`src/rtl/srff_sync_driver.sv`:
```
// Command-driven pulse generator for a synchronous SR flop, with expected-state
// tracking and a sticky/saturating mismatch checker on the fed-back q.
module srff_sync_driver #(
  parameter int unsigned PULSE_W = 1,
  parameter int unsigned GAP_W   = 1
) (
  input  logic       clk,
  input  logic       rst_sync,
  input  logic       cmd_valid,
  input  logic [1:0] cmd_op,
  output logic       cmd_ready,
  output logic       s,
  output logic       r,
  input  logic       q_fb,
  output logic       q_exp,
  output logic       busy,
  output logic       err,
  input  logic       err_clr,
  output logic [7:0] err_cnt
);

  localparam int unsigned CNT_MAX   = (PULSE_W > GAP_W) ? PULSE_W : GAP_W;
  localparam int unsigned CNT_W     = (CNT_MAX > 1) ? $clog2(CNT_MAX) : 1;
  localparam int unsigned ERR_CNT_W = 8;

  localparam logic [1:0] OP_NOP    = 2'b00;
  localparam logic [1:0] OP_SET    = 2'b01;
  localparam logic [1:0] OP_TOGGLE = 2'b11;

  typedef enum logic [1:0] {
    IDLE  = 2'b00,
    PULSE = 2'b01,
    GAP   = 2'b10
  } state_t;

  state_t                 state_q, state_d;
  logic [CNT_W-1:0]       cnt_q, cnt_d;
  logic                   tgt_q, tgt_d;
  logic                   s_d, r_d, q_exp_d, ready_d;
  logic                   err_d;
  logic [ERR_CNT_W-1:0]   err_cnt_d;
  logic                   mismatch;

  // Next-state, pulse shaping and checker update
  always_comb begin
    state_d   = state_q;
    cnt_d     = cnt_q;
    tgt_d     = tgt_q;
    q_exp_d   = q_exp;
    err_d     = err;
    err_cnt_d = err_cnt;
    mismatch  = (state_q != PULSE) && (q_fb != q_exp);

    // A mismatch beats a simultaneous clear
    if (mismatch) begin
      err_d = 1'b1;
      if (err_cnt != {ERR_CNT_W{1'b1}}) begin
        err_cnt_d = err_cnt + ERR_CNT_W'(1);
      end
    end else if (err_clr) begin
      err_d = 1'b0;
    end

    case (state_q)
      IDLE: begin
        if (cmd_valid && (cmd_op != OP_NOP)) begin
          state_d = PULSE;
          cnt_d   = CNT_W'(PULSE_W - 1);
          tgt_d   = (cmd_op == OP_TOGGLE) ? ~q_exp : (cmd_op == OP_SET);
        end
      end
      PULSE: begin
        if (cnt_q == '0) begin
          state_d = GAP;
          cnt_d   = CNT_W'(GAP_W - 1);
          q_exp_d = tgt_q;
        end else begin
          cnt_d = cnt_q - CNT_W'(1);
        end
      end
      GAP: begin
        if (cnt_q == '0) begin
          state_d = IDLE;
        end else begin
          cnt_d = cnt_q - CNT_W'(1);
        end
      end
      default: begin
        state_d = IDLE;
        cnt_d   = '0;
      end
    endcase

    // Outputs are registered from the next state so s/r can never overlap
    s_d     = (state_d == PULSE) && tgt_d;
    r_d     = (state_d == PULSE) && !tgt_d;
    ready_d = (state_d == IDLE);
  end

  // State and output registers
  always_ff @(posedge clk) begin
    if (rst_sync) begin
      state_q   <= IDLE;
      cnt_q     <= '0;
      tgt_q     <= 1'b0;
      s         <= 1'b0;
      r         <= 1'b0;
      q_exp     <= 1'b0;
      err       <= 1'b0;
      err_cnt   <= '0;
      cmd_ready <= 1'b1;
      busy      <= 1'b0;
    end else begin
      state_q   <= state_d;
      cnt_q     <= cnt_d;
      tgt_q     <= tgt_d;
      s         <= s_d;
      r         <= r_d;
      q_exp     <= q_exp_d;
      err       <= err_d;
      err_cnt   <= err_cnt_d;
      cmd_ready <= ready_d;
      busy      <= ~ready_d;
    end
  end

endmodule

```
`config.mk`:
```
export PLATFORM = ihp-sg13g2
export DESIGN_NAME = srff_sync_driver
export DESIGN_NICKNAME = d
export VERILOG_FILES = /design/src/rtl/srff_sync_driver.sv
export SDC_FILE = /design/constraint.sdc
export NUM_CORES = 1
export LEC_CHECK = 0
export BUFFER_PORTS_ARGS = -buffer_cell sg13g2_buf_2
export CAP_MARGIN = 40
export CORE_AREA = 18 18 90 93
export CTS_CLUSTER_DIAMETER = 120
export DETAILED_ROUTE_END_ITERATION = 10
export DIE_AREA = 0 0 108 111
export GPL_ROUTABILITY_DRIVEN = 0
export SKIP_CTS_REPAIR_TIMING = 1
export SLEW_MARGIN = 20
export SYNTH_ARGS = -nofsm -noshare
export SYNTH_HDL_FRONTEND = slang
export SYNTH_SLANG_ARGS = --single-unit
```
`constraint.sdc`:
```
create_clock -name clk -period 1.6 [get_ports clk]
set_clock_uncertainty 0.2 [all_clocks]
set_input_delay 0.16 -clock clk [delete_from_list [all_inputs] [get_ports clk]]
set_output_delay 0.16 -clock clk [all_outputs]
set_load 0.05 [all_outputs]
```
# == Word level (Yosys, flattened, before mapping) ==
# Cells that the tools add are included.
# word_totals
regBits,18
latchBits,0
ram_bits,0
rom_bits,0
input_bits,7
wordCells,48
mem_count,0
# op_classes
addsub,2
mul,0
div,0
n_lt_le_gt_ge,0
n_eq_ne,9
shift,0
mux,12
n_bitwise,3
reduce_logical,12
# ops
operator,n
$add A8 B1 Y8 const B,1
$ne A8 B8 Y1 const B,1
$mux W1,7
$eq A2 B1 Y1 const B,3
$mux W2,3
$pmux W2 S3,1
$eq A2 B2 Y1 const B,2
$logic_and A1 B1 Y1,4
$logic_not A2 Y1,2
$reduce_and A2 Y1,2
$reduce_bool A2 Y1,2
$not A1 Y1,3
$ne A2 B1 Y1 const B,1
$ne A2 B2 Y1 const B,1
$pmux W1 S2,1
$reduce_or A2 Y1,1
$logic_not A1 Y1,1
$ne A1 B1 Y1,1
$sub A1 B1 Y1 const B,1

# == Depth between registers and ports, before layout ==
# Gate-level depths: netlist of run 1.
# logic_depth
word_depth,6
mapped_depth,5
ltp_nobuf,4

# == Worst setup path after synthesis of run 1 ==
# Ideal clock, no wire load.
# synth_path
path_type,reg2reg
startpoint,register q_exp
endpoint,register err_cnt[4]
arrival_ps,1061
t_required_ps,1261
slack_ps,201
path_stages_with_launch,6
period_less_slack_ps,1399
path_cell_list,dfrbpq_1 > xor2_1 > and3_1 > buf_8 > nand4_1 > a221oi_1
# synth_between
elab_chain_len,3
# synth_lines
item,line,text
from (decl),15,"output logic q_exp,"
from (signal assigned),119,q_exp <= q_exp_d;
$ne A1 B1 Y1,52,mismatch = (state_q != PULSE) && (q_fb != q_exp);
$logic_and A1 B1 Y1,52,
$reduce_and A2 Y1 (no line),--,
to (signal assigned),121,err_cnt <= err_cnt_d;
to (decl),19,output logic [7:0] err_cnt
# No other way between the ends.
# A chain may end at the register's enable or synchronous reset.

==> results of run 1 <==
-- final timing paths --
path                      startpoint                      end  slack (ns)  cells after the start
setup / recovery            rst_sync             r$_SDFF_PP0_        0.11                      6
hold / removal             cmd_op[0]             s$_SDFF_PP0_        0.02                      4
setup reg to reg  q_exp$_SDFFE_PP0P_  err_cnt[7]$_SDFFE_PP0P_        0.30                      5
hold reg to reg     tgt_q$_SDFF_PP0_         tgt_q$_SDFF_PP0_        0.11                      2
-- worst max-delay path: stages --
cell           delay [ns]
dlygate4sd3_1        0.36
buf_2                0.10
inv_1                0.10
and3_1               0.16
and3_1               0.12
dlygate4sd3_1        0.36
-- layout make-up --
cell class	count	area, um^2
Multi-Input combinational cell	54	521
Timing Repair Buffer	27	287
Tie cell	17	123
Inverter	7	38.1
Sequential cell	17	833
Fill cell	330	3250
Clock inverter	3	16.3
Clock buffer	5	72.6
-- through the flow --
step	std cells	util [%]	area, um^2
floorplan	96	-	1540
finish	130	36.8	1890
global route	130	36.8	1890
global placement	116	33.2	1700
CTS	124	34.9	1790
detailed placement	116	33.2	1700
-- power by group through the flow --
stage	clock, uW	combinational [uW]	sequential, uW
floorplan	0	28.6	624
global placement	0	69.4	605
detailed placement	0	70.1	605
CTS	235	70.3	599
global route	259	86.4	599
finish	225	78.6	599
-- metal layers --
| metal | track usage [%] | vias up |
|---|---|---|
| Metal3 | 6.02 | 8 |
| Metal1 | - | 374 |
| Metal2 | 8.30 | 294 |
| Metal5 | 0 | - |
| Metal4 | 0 | 0 |
-- cell usage in the layout, fill, tap and decap left out, drive strengths merged --
master,instances
and3,3
nor3,3
nand4,3
tiehi,17
nand2b,3
and2,5
and4,1
a22oi,1
xor2,1
nand3,6
a21oi,12
buf,26
a221oi,1
mux2,1
dfrbpq,17
nor2b,1
nor2,5
nand2,3
inv,10
dlygate4sd3,6
o21ai,5
-- flip-flops by register name (all words and copies together) (netlist names) --
name       cells
busy           1
cmd_ready      1
err            1
err_cnt        8
q_exp          1
r              1
s              1
state_q        2
tgt_q          1
-- cell usage after synthesis, drive strengths merged (3+ instances only) --
master  number
inv          7
nand4        3
nor2         5
nand2b       3
nand3        6
and2         5
dfrbpq      17
and3         3
nor3         3
o21ai        5
nand2        3
a21oi       12
-- kinds of logic (layout without fill, tap and decap cells) --
family,count (synthesis),in the layout,share of synthesized area (%)
XOR/XNOR,1,1,1.02
multiplexers,1,1,1.40
flip-flops,17,17,58.5
other,1,17,0.510
AO/OA/AOI/OAI,19,19,12.6
AND/OR/NAND/NOR,33,33,21.6
buffers and inverters,8,42,4.34
==> flow_summary_export.csv, run 1 <==
group,metric,value,unit
outcome,status,"completed",
floorplan,ios,21,
logic_synthesis,syn_inst,80,
route,drt_iter0_drc,48,
power,power_density,477,nW/um^2
sta,hold_viol,0,
sta,drv_slew,0,
clock_network,cts_tree,"done",
sta,drv_fanout,0,
power,switchingPower,161,uW
clock_network,insertion_delay,0.19,ns
global_route,grt_pass1_vias,691,
route,wl_per_cell,21.0,um
route,dr.pass1.iters,4,
worst_hold_path,worstHoldPathType,"input pin to flop",
sta,rsz0062_at_grt,"no",
power,combPwrFrac,8.7,%
clock_network,cts.root.buffer_cell,"buf_4",
power,switching_share,17.8,%
critical_path,crit_arrival,1.36,ns
logic_synthesis,synthFlopType,"dfrbpq_1",
critical_path,start_kind,"input pin",
floorplan,die_area,12000,um^2
logic_synthesis,synth_area,1420,um^2
floorplan,rows,19,
logic_synthesis,synth_top_area_share,58.5,%
final_layout,drive_gt1_share,20.0,%
route,wl_metal3,1310,um
final_layout,final_nets,136,
route,drc,0,
global_route,grt_pass1_wl,4380,um
global_route,grt_max_degree,9,
placement,portBuffers,20,
power,p_clk_share,24.9,%
clock_network,cts_htree_levels,2,
sta,setup_viol,0,
route,viasPerCell,5.20,
critical_path,crit_required,1.47,ns
job,maxCapViolCount,0,
global_route,antenna_found_initial,0,
logic_synthesis,yosysTopAreaCell,"dfrbpq_1",
floorplan,die_x,108,um
power,p_leak,0.211,uW
logic_synthesis,ys_types,20,
route,vias,676,
logic_synthesis,synth_area_per_cell,17.8,um^2
power,pwr-share-seq,66.3,%
logic_synthesis,ys_seq_area_share,58.5,%
route,drt_wl_total,2730,um
floorplan,tapCellCount,0,
power,p_total,902,uW
sta,max_slew_margin,92.6,%
final_layout,area_growth,32.9,%
global_route,grtUsageTotal,3.50,%
route,top_layer,"Metal4",
floorplan,die_h,111,um
clock_network,clkTransAtPathRegs,0.04,ns
logic_synthesis,synth_area_leaders,"dfrbpq_1, a21oi_1, nand3_1",
sta,finalWorstSetupSlack,0.106,ns
critical_path,crit_fanout,6,
sta,hold_ws,0.0198,ns
sta,max_freq,669,MHz
sta,fin_setup_tns,0,ns
power,p_int,741,uW
critical_path,worstSetupEndpointType,"flop",
floorplan,initial_core_util,27.7,%
sta,tightest_slew,0.185,ns
global_route,grt_overflow,0,
logic_synthesis,yosys_warnings,1,
clock_network,cts_max_path_buffers,2,
critical_path,crit_type,"input pin to flop",
logic_synthesis,ys_seq_elements,17,
route,routed-wl-metal4,15,um
sta,period_minus_slack,1.49,ns
clock_network,cts_buffers,5,
route,ant_nets,0,
power,peakVddDrop,1370,uV
route,wl_metal2,1410,um
placement,hpwl,2100,um
sta,period_share,93.4,%
clock_network,cts_num_sinks,17,
floorplan,core,5140,um^2
final_layout,n_antenna_cell,0,
placement,pre_cts_ws,0.311,ns
Note: power is estimated with default switching activity, not from simulation.
==> run 2, diff against run 1 <==
--- a/config.mk
+++ b/config.mk
@@ -7,10 +7,10 @@
 export LEC_CHECK = 0
 export BUFFER_PORTS_ARGS = -buffer_cell sg13g2_buf_2
 export CAP_MARGIN = 40
-export CORE_AREA = 18 18 90 93
+export CORE_AREA = 18 18 81 84
 export CTS_CLUSTER_DIAMETER = 120
 export DETAILED_ROUTE_END_ITERATION = 10
-export DIE_AREA = 0 0 108 111
+export DIE_AREA = 0 0 99 102
 export GPL_ROUTABILITY_DRIVEN = 0
 export SKIP_CTS_REPAIR_TIMING = 1
 export SLEW_MARGIN = 20
==> run 2 against run 1 <==
Net effect: maximum frequency is 2.5% lower; non-clock buffer count is 1 lower; routed wire length is 2.9% lower; register-to-register slack hardly changed; worst setup slack worse by 0.038 ns; sequential power hardly changed; sequential share of layout area is 1.0 points higher; global-route usage is 0.59 points higher; total power is 6.9% lower; critical path type unchanged; largest cell class unchanged; largest power group unchanged.
==> flow_summary_export.csv, run 2 (synthesized netlist as in run 1, its figures left out) <==
group,metric,value,unit
critical_path,crit_required,1.48,ns
route,drc,0,
final_layout,n_fill_cell,257,
final_layout,final_nets,135,
clock_network,cts_max_path_buffers,2,
critical_path,slowest_stage,"dlygate4sd3_1",
final_layout,largest_reg_flops,8,
route,dr.pass1.iters,4,
power,switching_share,18.5,%
critical_path,crit_fanout,8,
final_layout,drive_gt1_share,20.2,%
sta,hold_viol,0,
placement,portBuffers,20,
critical_path,crit_type,"input pin to flop",
sta,tightest_slew,0.190,ns
power,combPwrFrac,9.1,%
placement,placedCellCount,116,
floorplan,die_x,99,um
clock_network,cts_tree,"done",
sta,drv_slew,0,
floorplan,die_h,102,um
power,p_clk_share,19.9,%
sta,drv_fanout,0,
critical_path,crit_chain,"dlygate4sd3_1 -> buf_2 -> inv_1 -> and3_1 -> and3_1 -> dlygate4sd3_1",
final_layout,most-common-layout-cells,"buf_2, dfrbpq_1, tiehi",
final_layout,fin_cells,129,
power,switchingPower,155,uW
route,drt_wl_total,2660,um
sta,hold_ws,0.00802,ns
final_layout,seq_area,833,um^2
sta,rsz0062_at_grt,"no",
placement,pre_cts_ws,0.331,ns
placement,hpwl,1990,um
clock_network,cts_htree_levels,2,
sta,fin_setup_tns,0,ns
power,p_leak,0.139,uW
global_route,grt_max_degree,9,
floorplan,core,4010,um^2
final_layout,largestRegisters,"err_cnt (8), state_q (2)",
final_layout,fin_util,46.1,%
global_route,grtUsageTotal,4.09,%
critical_path,worstSetupEndpointType,"flop",
global_route,grt_overflow,0,
critical_path,start_kind,"input pin",
route,drt_iter0_drc,57,
final_layout,multi_input_area,521,um^2
job,maxCapViolCount,0,
floorplan,tapCellCount,0,
route,wl_per_cell,20.6,um
global_route,antenna_found_initial,0,
floorplan,die_area,10100,um^2
final_layout,largest-register,"err_cnt",
final_layout,mostFrequentLayoutCell,"buf_2",
power,peakVddDrop,3920,uV
power,pwr-share-seq,71.0,%
power,power_density,455,nW/um^2
route,vias,659,
floorplan,ios,21,
final_layout,n_antenna_cell,0,
floorplan,initial_core_util,35.5,%
clock_network,clkTransAtPathRegs,0.05,ns
sta,finalWorstSetupSlack,0.0677,ns
clock_network,cts_num_sinks,17,
sta,max_freq,653,MHz
route,viasPerCell,5.11,
critical_path,crit_arrival,1.41,ns
sta,setup_viol,0,
floorplan,rows,17,
clock_network,cts.root.buffer_cell,"buf_2",
sta,period_share,95.8,%
critical_path,slowest_delay,0.36,ns
worst_hold_path,worstHoldPathType,"input pin to flop",
route,ant_nets,0,
sta,max_slew_margin,92.4,%
global_route,grt_pass1_wl,4300,um
clock_network,cts_buffers,5,
outcome,status,"completed",
sta,period_minus_slack,1.53,ns
global_route,grt_pass1_vias,665,
final_layout,area_growth,29.8,%
power,p_int,685,uW
clock_network,insertion_delay,0.19,ns
## run 2: changes by cell type in the layout (fill, tap and decap cells not counted), sizes merged
cell,previous run,this run
dlygate4sd3,6,5
## run 2: critical path, delay by kind of cell
kind          cells  cell delay [ns]
buf+inv           4             0.97
simple gates      2             0.29
## run 2: worst paths after layout
check / startpoint / cells past startpoint / slack [ns] / end
worst max register to register: state_q[0]$_SDFF_PP0_ / 4 / 0.31 / r$_SDFF_PP0_
worst max-delay path: rst_sync / 6 / 0.07 / r$_SDFF_PP0_
worst min-delay path: cmd_op[0] / 4 / 0.008 / s$_SDFF_PP0_
worst min register to register: tgt_q$_SDFF_PP0_ / 2 / 0.11 / tgt_q$_SDFF_PP0_
## run 2: layout make-up
type	instances	share of cell area, %
clock inverters	3	0.884
repair buffers	26	14.6
tie cells	17	6.68
flip-flops and latches	17	45.1
multi-input cells	54	28.2
inverters	7	2.06
clock buffers	5	2.46
## run 2: routing by layer
metal | share of wire, % | global-route usage (%) | wire, um | vias up
Metal1 | - | - | - | 371
Metal2 | 55 | 10.7 | 1460 | 278
Metal3 | 43 | 6.13 | 1150 | 10
Metal4 | 1.7 | 0 | 46 | 0
Metal5 | 0 | 0 | 0 | -
## run 2: power by group through the flow
stage | Clock (uW) | Combinational (uW) | Sequential [uW]
after floorplan | 0 | 28.6 | 624
after global placement | 0 | 69.4 | 605
after detailed placement | 0 | 69.9 | 605
after CTS | 177 | 70.3 | 595
after global routing | 193 | 83.7 | 596
final | 167 | 76.4 | 596
## run 2: per-stage QoR
step | area [um^2] | total power, uW
final | 1850 | 840
after CTS | 1770 | 843
after global placement | 1700 | 674
after detailed placement | 1700 | 675
after global routing | 1850 | 873
after floorplan | 1540 | 653
